`config.mk`:
```
export PLATFORM = ihp-sg13g2
export DESIGN_NAME = hazard_ctrl
export DESIGN_NICKNAME = d
export VERILOG_FILES = /design/src/rtl/hazard_ctrl.sv
export SDC_FILE = /design/constraint.sdc
export NUM_CORES = 1
export LEC_CHECK = 0
export BUFFER_PORTS_ARGS = -buffer_cell sg13g2_buf_1
export CORE_AREA = 22 22 85 88
export DETAILED_ROUTE_END_ITERATION = 7
export DIE_AREA = 0 0 107 110
export GPL_ROUTABILITY_DRIVEN = 0
export PLACE_DENSITY = 0.44
export SLEW_MARGIN = 25
export SYNTH_ARGS = -nofsm -noshare
export SYNTH_HDL_FRONTEND = slang
export SYNTH_SLANG_ARGS = --single-unit
```
`constraint.sdc`:
```
create_clock -name vclk -period 1.2
set_clock_uncertainty 0.05 [all_clocks]
set_input_delay 0.06 -clock vclk [all_inputs]
set_output_delay 0.06 -clock vclk [all_outputs]
set_load 0.005 [all_outputs]
```
`src/rtl/hazard_ctrl.sv`:
```
// rtl/hazard_ctrl.sv - 5-stage pipeline hazard controller: forwarding, load-use stall, branch flush, multiply occupancy.
// Multiply sequencing is built only when HAZARD_MUL_EN is defined.
module hazard_ctrl #(
    parameter int REG_AW  = 4,
    parameter int NUM_SRC = 2,
    parameter int MUL_LAT = 3,
    parameter int PC_REG  = 15
) (
    input  logic                        clk,
    input  logic                        reset,
    input  logic [NUM_SRC*REG_AW-1:0]   RAD,
    input  logic [NUM_SRC*REG_AW-1:0]   RAE,
    input  logic [REG_AW-1:0]           WA3E,
    input  logic [REG_AW-1:0]           WA3M,
    input  logic [REG_AW-1:0]           WA3W,
    input  logic                        RegWriteE,
    input  logic                        RegWriteM,
    input  logic                        RegWriteW,
    input  logic                        MemtoRegE,
    input  logic                        BranchTakenE,
    input  logic                        MulStartE,
    output logic [2*NUM_SRC-1:0]        ForwardE,
    output logic                        StallF,
    output logic                        StallD,
    output logic                        StallE,
    output logic                        FlushD,
    output logic                        FlushE,
    output logic                        MulBusy,
    output logic                        MulDoneE
);

    localparam logic [REG_AW-1:0] PC_ADDR = PC_REG[REG_AW-1:0];

    logic [2*NUM_SRC-1:0] fwd;
    logic [NUM_SRC-1:0]   rad_hit;
    logic                 ld_stall;
    logic                 mul_busy;
    logic                 mul_done;

    for (genvar i = 0; i < NUM_SRC; i++) begin : g_src
        logic [REG_AW-1:0] rae_i;
        logic [REG_AW-1:0] rad_i;
        logic              hit_m;
        logic              hit_w;

        assign rae_i = RAE[i*REG_AW +: REG_AW];
        assign rad_i = RAD[i*REG_AW +: REG_AW];
        assign hit_m = RegWriteM && (rae_i == WA3M) && (rae_i != PC_ADDR);
        assign hit_w = RegWriteW && (rae_i == WA3W) && (rae_i != PC_ADDR);
        // Memory stage holds the younger result, so it wins over writeback.
        assign fwd[2*i +: 2] = hit_m ? 2'b10 : (hit_w ? 2'b01 : 2'b00);
        assign rad_hit[i]    = (rad_i == WA3E);
    end

    assign ld_stall = MemtoRegE && RegWriteE && (WA3E != PC_ADDR) && (|rad_hit);

`ifdef HAZARD_MUL_EN
    if (MUL_LAT < 1 || MUL_LAT > 16) begin : g_bad_mul_lat
        $error("hazard_ctrl: MUL_LAT must be in 1..16");
    end

    typedef enum logic {
        IDLE = 1'b0,
        BUSY = 1'b1
    } mul_state_t;

    localparam logic [3:0] CNT_INIT = (MUL_LAT > 1) ? 4'(MUL_LAT - 2) : 4'd0;
    localparam logic       MUL_MULTI = (MUL_LAT > 1);

    mul_state_t state;
    logic [3:0] cnt;

    always_ff @(posedge clk or posedge reset) begin
        if (reset) begin
            state <= IDLE;
            cnt   <= 4'd0;
        end else begin
            case (state)
                IDLE: begin
                    if (MulStartE && MUL_MULTI) begin
                        state <= BUSY;
                        cnt   <= CNT_INIT;
                    end
                end
                BUSY: begin
                    // A MulStartE seen here is the held instruction, not a new multiply.
                    if (cnt == 4'd0) begin
                        state <= IDLE;
                    end else begin
                        cnt <= cnt - 4'd1;
                    end
                end
                default: begin
                    state <= IDLE;
                    cnt   <= 4'd0;
                end
            endcase
        end
    end

    assign mul_busy = (state == BUSY);
    assign mul_done = mul_busy ? (cnt == 4'd0) : (!MUL_MULTI && MulStartE);
`else
    logic unused_mul_inputs;
    localparam int unused_mul_lat = MUL_LAT;

    assign unused_mul_inputs = &{1'b0, MulStartE, clk};
    assign mul_busy          = 1'b0;
    assign mul_done          = 1'b0;
`endif

    always_comb begin
        ForwardE = '0;
        StallF   = 1'b0;
        StallD   = 1'b0;
        StallE   = 1'b0;
        FlushD   = 1'b0;
        FlushE   = 1'b0;
        MulBusy  = 1'b0;
        MulDoneE = 1'b0;
        if (!reset) begin
            ForwardE = fwd;
            MulBusy  = mul_busy;
            MulDoneE = mul_done;
            if (mul_busy) begin
                // Execute is occupied: freeze the front end, ignore branch and load-use.
                StallF = 1'b1;
                StallD = 1'b1;
                StallE = 1'b1;
            end else if (BranchTakenE) begin
                FlushD = 1'b1;
                FlushE = 1'b1;
            end else if (ld_stall) begin
                StallF = 1'b1;
                StallD = 1'b1;
                FlushE = 1'b1;
            end
        end
    end

endmodule

```
==> results.toml, run 1 <==
[timing]
drv_slew = 0
rsz0062_at_grt = "no"
maxSlewHeadroom_pct = 92.48
setup_viol = 0
fin_crit_ps = 900.1
tightest_slew_ps = 188.5
whs_ps = 253.8
hold_violations = 0
fin_ws_ps = 299.9
drv_fanout = 0
min_period_over_period_pct = 75.01
fmax_mhz = 1111
setup_tns_ps = 0

[pwr]
switching_share_pct = 48.71
powerSeq_uw = 0
intPower_uw = 50.37
vdd_ir_drop_max_v = 0.0003822
top_power_group = "combinational logic"
seqPwrFrac_pct = 0
pg_comb_uw = 98.4
power_frac_comb_pct = 99.8
powerDensity_mw_per_mm2 = 105.3
leakage_uw = 0.1926
fin_total_pwr_uw = 98.59
p_switching_uw = 48.02

[clock_network]
cts_repair_resize_count = 0
post-cts-setup-buffers = 0
ctsHoldBuffers = 0

[place]
place_ws_ps = 307.8
hpwlAfterDp_um = 2423
portBuffers = 42
place_inst = 99

[detailed_routing]
route.metal3.wl_um = 1345
wl_um = 2539
wl_metal4_um = 0
metal2_length_um = 1193
dr.pass1.iters = 3
route.detailed.wl_per_inst_um = 25.65
drcViolationCount = 0
ant_nets = 0
vias = 468
drt_iter0_markers = 19
viasPerCell = 4.727

[global_route]
antenna_found_initial = 0
grt_busiest_layer = "Metal2"
grt_pass1_vias = 565
grt_max_degree = 6
grt_usage_pct = 2.839
gr-total-overflow = 0
grt_pass1_wl_um = 3693
grt_util_metal4_pct = 0
metal2_usage_pct = 6.168
grtUsagemetal3_pct = 5.255

[layout]
antenna_cells = 0
fillers = 311
drive_above_1_share_pct = 1.010
n_sequential_cell = 0
syn_to_final_growth_pct = 44.94
final_cell_mix = "buf_1, xnor2_1, xor2_1"
area.sequential_um2 = 0
final_common_cell = "buf_1"
fin_cells = 99
nClkBuffers = 0
final_nets = 137

[critical_path]
cp-start-kind = "input port"
cp.required_ps = 1090
cp_max_fo = 3
critical_path_class = "input port to output port"
cp-end-kind = "output port"
cp.arrival_ps = 790

[synth]
ys_seq_area_share_pct = 0
ys_warn_count = 0
yosysUniqueCellTypes = 17
syn_area_per_cell_um2 = 10.95
synth_area_um2 = 645.9
synth_cells = 59

[die]
start_util_pct = 15.99
ioPinCount = 47
die-area_mm2 = 0.01177
fp.dieH_um = 110
rows = 17
core_mm2 = 0.004041
nWellTaps = 0
dieWidth_um = 107

[flow_run]
maxCapViolations = 0

[run_status]
status = "finished clean"

[min_path]
min-delay-path-class = "input port to output port"
hold_path_end = "StallD"
hold_path_depth = 3
worstHoldStart = "BranchTakenE"
power groups by stage:
stage               Combinational (µW)  Sequential (µW)  Clock, µW
CTS                               99.0                0          0
global placement                  97.2                0          0
global route                       110                0          0
detailed placement                98.5                0          0
floorplan                         48.9                0          0
metal layers:
layer,vias up,share of wire [%]
Metal3,0,53
Metal4,0,0
Metal5,-,0
Metal1,278,-
Metal2,190,47
stage by stage:
stage | util, % | instance area, µm²
global placement | 23.17 | 936.2
finish | 23.17 | 936.2
detailed placement | 23.17 | 936.2
CTS | 23.17 | 936.2
floorplan | - | 660.4
global route | 23.17 | 936.2
area by class of cell:
| type | count | area [µm²] | share of cell area, % |
|---|---|---|---|
| Timing Repair Buffer | 42 | 304.8 | 32.56 |
| Tie cell | 3 | 21.77 | 2.326 |
| Multi-Input combinational cell | 54 | 609.6 | 65.12 |
critical path, cell delays in order:
cell and delay (ps):
buf_1 90, xor2_1 110, nor4_1 210, o21ai_1 130
nor2_1 90, buf_1 100
logic make-up after synthesis:
| family | Yosys count | share of synthesized area, % |
|---|---|---|
| AO/OA/AOI/OAI | 5 | 7.022 |
| other | 1 | 1.124 |
| AND/OR/NAND/NOR | 29 | 42.42 |
| buffers and inverters | 4 | 4.494 |
| XOR/XNOR | 20 | 44.94 |
worst max-delay path by stage:
stage	startpoint	slack [ps]	cells after the start	to
5_1_grt	WA3E[2]	250	6	StallF
3_5_place_dp	WA3E[2]	310	6	StallF
6_report	WA3E[2]	300	6	StallF
2_1_floorplan	WA3E[2]	510	5	StallF
3_3_place_gp	WA3E[2]	320	6	StallF
4_1_cts	WA3E[2]	300	6	StallF
synthesized netlist by cell type (all sizes together):
cell | instances | share of area [%]
nor2 | 3 | 3.4
xnor2 | 12 | 27
nand3 | 6 | 8.4
nand4 | 4 | 6.7
nor2b | 4 | 5.6
buf | 4 | 4.5
or2 | 2 | 2.8
tielo | 1 | 1.1
nor3 | 3 | 4.2
and2 | 2 | 2.8
a21oi | 4 | 5.6
nand2 | 1 | 1.1
nand2b | 1 | 1.4
and4 | 1 | 2.5
xor2 | 8 | 18
o21ai | 1 | 1.4
nor4 | 2 | 3.4
Note: power is estimated with default switching activity, not from simulation.
==> inputs of run 2 (changes only) <==
--- a/config.mk
+++ b/config.mk
@@ -10,7 +10,7 @@
 export DETAILED_ROUTE_END_ITERATION = 7
 export DIE_AREA = 0 0 107 110
 export GPL_ROUTABILITY_DRIVEN = 0
-export PLACE_DENSITY = 0.44
+export PLACE_DENSITY = 0.45
 export SLEW_MARGIN = 25
 export SYNTH_ARGS = -nofsm -noshare
 export SYNTH_HDL_FRONTEND = slang
==> constraint.sdc (replaced) <==
create_clock -name vclk -period 0.8
set_clock_uncertainty 0.05 [all_clocks]
set_input_delay 0.04 -clock vclk [all_inputs]
set_output_delay 0.04 -clock vclk [all_outputs]
set_load 0.005 [all_outputs]
==> run 2 against run 1 <==
Against the previous run: cell area rose by 28%; sequential cell count did not move; sequential share of layout area did not move; power rose by 110%; largest cell class unchanged.
==> results.toml, run 2 (synthesized netlist as in run 1, its figures left out) <==
[timing]
whs_ps = 203.8
fmax_mhz = 1304
maxSlewHeadroom_pct = 94.28
tightest_slew_ps = 143.5
drv_fanout = 0
drv_slew = 0
setup_viol = 0
setup_tns_ps = 0
fin_crit_ps = 767.0
min_period_over_period_pct = 95.88
hold_violations = 0
rsz0062_at_grt = "yes"

[critical_path]
crit_chain = "buf_16, xor2_1, nor4_2, o21ai_1, nor2_1, buf_2"
critical_path_class = "input port to output port"
cp-end-kind = "output port"
critPathTopFamily = "simple AND/OR/NAND/NOR gates"
critical_path_buf_inv_count = 2
cp-start-kind = "input port"
cp.arrival_ps = 680
max_stage_delay_ps = 180
cp_max_fo = 2
cp.required_ps = 710
cpMaxStageDelayCell = "nor4_2"

[die]
nWellTaps = 0
start_util_pct = 15.99
rows = 17
fp.dieH_um = 110
ioPinCount = 47
core_mm2 = 0.004041
dieWidth_um = 107
die-area_mm2 = 0.01177

[global_route]
grt_pass1_wl_um = 3859
grt_util_metal4_pct = 0
antenna_found_initial = 0
grt_max_degree = 6
grt_busiest_layer = "Metal2"
grt_usage_pct = 2.974
gr-total-overflow = 0
grtUsagemetal3_pct = 5.541
grt_pass1_vias = 602
metal2_usage_pct = 6.413

[layout]
final_cell_mix = "buf_1, buf_2, xnor2_1"
n_sequential_cell = 0
nClkBuffers = 0
final_common_cell = "buf_1"
antenna_cells = 0
drive_above_1_share_pct = 29.52
area.sequential_um2 = 0
syn_to_final_growth_pct = 85.67
final_nets = 143
fillers = 294

[detailed_routing]
dr.pass1.iters = 4
ant_nets = 0
wl_um = 2814
metal2_length_um = 1256
route.metal3.wl_um = 1539
wl_metal4_um = 18
viasPerCell = 4.848
drcViolationCount = 0
route.detailed.wl_per_inst_um = 26.80
drt_iter0_markers = 31
vias = 509

[pwr]
p_switching_uw = 83.88
switching_share_pct = 40.84
vdd_ir_drop_max_v = 0.0005558
powerDensity_mw_per_mm2 = 171.3
top_power_group = "combinational logic"
seqPwrFrac_pct = 0
fin_total_pwr_uw = 205.4
pg_comb_uw = 205
powerSeq_uw = 0
leakage_uw = 0.1823
power_frac_comb_pct = 99.9
intPower_uw = 121.3

[min_path]
hold_path_depth = 3
hold_path_end = "StallD"
worstHoldStart = "BranchTakenE"
min-delay-path-class = "input port to output port"

[flow_run]
maxCapViolations = 0

[clock_network]
ctsHoldBuffers = 0
post-cts-setup-buffers = 0

[place]
hpwlAfterDp_um = 2517
portBuffers = 42

[run_status]
status = "finished clean"
run 2: changes by cell type in the layout (fill, tap and decap cells not counted), sizes merged:
cell / before / now
buf: 42 / 48
run 2: worst max path at each step:
stage / startpoint / cells after the start / slack [ps] / endpoint
final: RAD[3] / 6 / 30 / StallF
after detailed placement: WA3E[3] / 6 / -60 / StallD
after CTS: WA3E[2] / 6 / 0.9 / StallD
after global placement: WA3E[2] / 6 / -20 / StallF
after floorplan: WA3E[2] / 5 / 150 / StallF
after global routing: RAE[1] / 6 / -20 / ForwardE[0]
run 2: final cells by class:
cell class,count,area [µm²],area share [%]
tie,3,21.77,1.815
timing repair buffer,48,520.7,43.42
multi-input combinational,54,656.8,54.77
run 2: what timing repair did:
action                     in CTS  in global routing
gates resized for setup         2                 33
pin swaps                       1                 15
setup endpoints to repair       3                  7
cloned                          0                  0
run 2: per-stage QoR:
stage          area (µm²)  worst slack, ps  std cells  util, %
2_1_floorplan       660.4            153.2         61        -
3_5_place_dp        985.2           -60.26        105    24.38
3_3_place_gp        985.2           -15.34        105    24.38
6_report             1199            32.99        105    29.68
4_1_cts              1007           0.8648        105    24.92
5_1_grt              1199           -19.35        105    29.68
run 2: per-layer routing:
layer	vias to the layer above	share of wire, %
Metal1	290	-
Metal2	217	45
Metal3	2	55
Metal4	0	0.64
Metal5	-	0
run 2: power by group through the flow:
| stage | clock, µW | combinational (µW) | sequential (µW) |
|---|---|---|---|
| floorplan | 0 | 73.4 | 0 |
| global placement | 0 | 153 | 0 |
| detailed placement | 0 | 156 | 0 |
| CTS | 0 | 162 | 0 |
| global route | 0 | 223 | 0 |
==> inputs of run 3 (changes only) <==
--- a/config.mk
+++ b/config.mk
@@ -6,11 +6,12 @@
 export NUM_CORES = 1
 export LEC_CHECK = 0
 export BUFFER_PORTS_ARGS = -buffer_cell sg13g2_buf_1
-export CORE_AREA = 22 22 85 88
+export CORE_AREA = 20 20 83 86
 export DETAILED_ROUTE_END_ITERATION = 7
-export DIE_AREA = 0 0 107 110
+export DIE_AREA = 0 0 103 106
 export GPL_ROUTABILITY_DRIVEN = 0
 export PLACE_DENSITY = 0.45
+export REMOVE_ABC_BUFFERS = 1
 export SLEW_MARGIN = 25
 export SYNTH_ARGS = -nofsm -noshare
 export SYNTH_HDL_FRONTEND = slang
==> run 3 against run 2 <==
Against the previous run: power fell by 0.72%; worst setup slack got worse by 12 ps; wire length rose by 2.3%; largest power group unchanged; cell area fell by 0.91%.
==> results.toml, run 3 (synthesized netlist as in run 1, its figures left out) <==
[pwr]
top_power_group = "combinational logic"
vdd_ir_drop_max_v = 0.0008562
fin_total_pwr_uw = 203.9
leakage_uw = 0.1656
seqPwrFrac_pct = 0
switching_share_pct = 41.68
pg_comb_uw = 204
p_switching_uw = 85.00
intPower_uw = 118.8
powerDensity_mw_per_mm2 = 171.6
power_frac_comb_pct = 99.9
powerSeq_uw = 0

[min_path]
worstHoldStart = "BranchTakenE"
min-delay-path-class = "input port to output port"
hold_path_depth = 3
hold_path_end = "StallD"

[clock_network]
ctsHoldBuffers = 0

[timing]
rsz0062_at_grt = "yes"
tightest_slew_ps = 144.5
setup_viol = 0
whs_ps = 203.8
maxSlewHeadroom_pct = 94.24
hold_violations = 0
fmax_mhz = 1283
min_period_over_period_pct = 97.40
fin_crit_ps = 779.2
drv_slew = 0
drv_fanout = 0

[run_status]
status = "finished clean"

[layout]
fillers = 277
nClkBuffers = 0
antenna_cells = 0
final_nets = 143
final_common_cell = "buf_1"
drive_above_1_share_pct = 23.81
area.sequential_um2 = 0
n_sequential_cell = 0
multi_input_area_um2 = 656.8
final_cell_mix = "buf_1, xnor2_1, buf_2"
syn_to_final_growth_pct = 83.99

[global_route]
grt_pass1_wl_um = 3938
antenna_found_initial = 0
gr-total-overflow = 0
grt_usage_pct = 3.256
grt_max_degree = 6
grt_pass1_vias = 566

[detailed_routing]
route.detailed.wl_per_inst_um = 27.41
drt_iter0_markers = 28
vias = 534
wl_um = 2878
ant_nets = 0
drcViolationCount = 0
dr.pass1.iters = 4
viasPerCell = 5.086

[critical_path]
critical_path_class = "input port to output port"
cp.required_ps = 710
crit_chain = "buf_8, xor2_1, nor4_2, o21ai_1, nor2_1, buf_1"
critical_path_buf_inv_count = 2
cpMaxStageDelayCell = "nor4_2"
cp-end-kind = "output port"
cp-start-kind = "input port"
critPathTopFamily = "simple AND/OR/NAND/NOR gates"
max_stage_delay_ps = 180
worst-path-stages = 6
cp_max_fo = 2
cp.arrival_ps = 690

[die]
rows = 16
dieWidth_um = 103
ioPinCount = 47
start_util_pct = 17.12
core_mm2 = 0.003774
die-area_mm2 = 0.01092
fp.dieH_um = 106
nWellTaps = 0

[place]
portBuffers = 42
hpwlAfterDp_um = 2400

[flow_run]
maxCapViolations = 0
run 3: changes by cell type in the layout (fill, tap and decap cells not counted):
cell,delta
buf_2,-6
buf_1,+6
run 3: worst max-delay path by stage:
stage                        from  endpoint  slack [ps]
after CTS                 WA3E[2]    StallF           9
after global placement    WA3E[2]    StallF         -30
after global routing      WA3E[3]    StallF         -40
final                      RAD[3]    StallF          20
after floorplan           WA3E[2]    StallD         230
after detailed placement  WA3E[2]    StallF         -40
run 3: layout make-up:
type / count / share of cell area (%)
Multi-Input combinational cell: 54 / 55.27
Tie cell: 3 / 1.832
Timing Repair Buffer: 48 / 42.90
run 3: routing by layer:
layer	routed length, µm	track usage [%]	vias to the layer above
Metal3	1457	5.530	4
Metal5	0	0	-
Metal4	42	0	0
Metal1	-	-	292
Metal2	1378	7.816	238
run 3: through the flow:
stage	TNS [ps]	instance area [µm²]	worst slack, ps	std cells	utilization [%]
finish	0	1188	20.82	105	31.49
global route	-74.96	1188	-37.02	105	31.49
CTS	0	996.1	8.800	104	26.39
detailed placement	-96.24	972.5	-43.51	104	25.77
global placement	-65.91	972.5	-27.56	104	25.77
floorplan	0	631.4	226.2	57	-
run 3: power groups by stage:
stage	combinational, µW	sequential, µW	clock [µW]
global placement	150	0	0
CTS	160	0	0
global route	222	0	0
floorplan	70.4	0	0
detailed placement	153	0	0
run 3: timing repair:
item	4_1_cts	5_1_grt
setup buffers	0	1
endpoints found under the setup margin	4	5
resized for setup	3	29
pin swaps	1	12
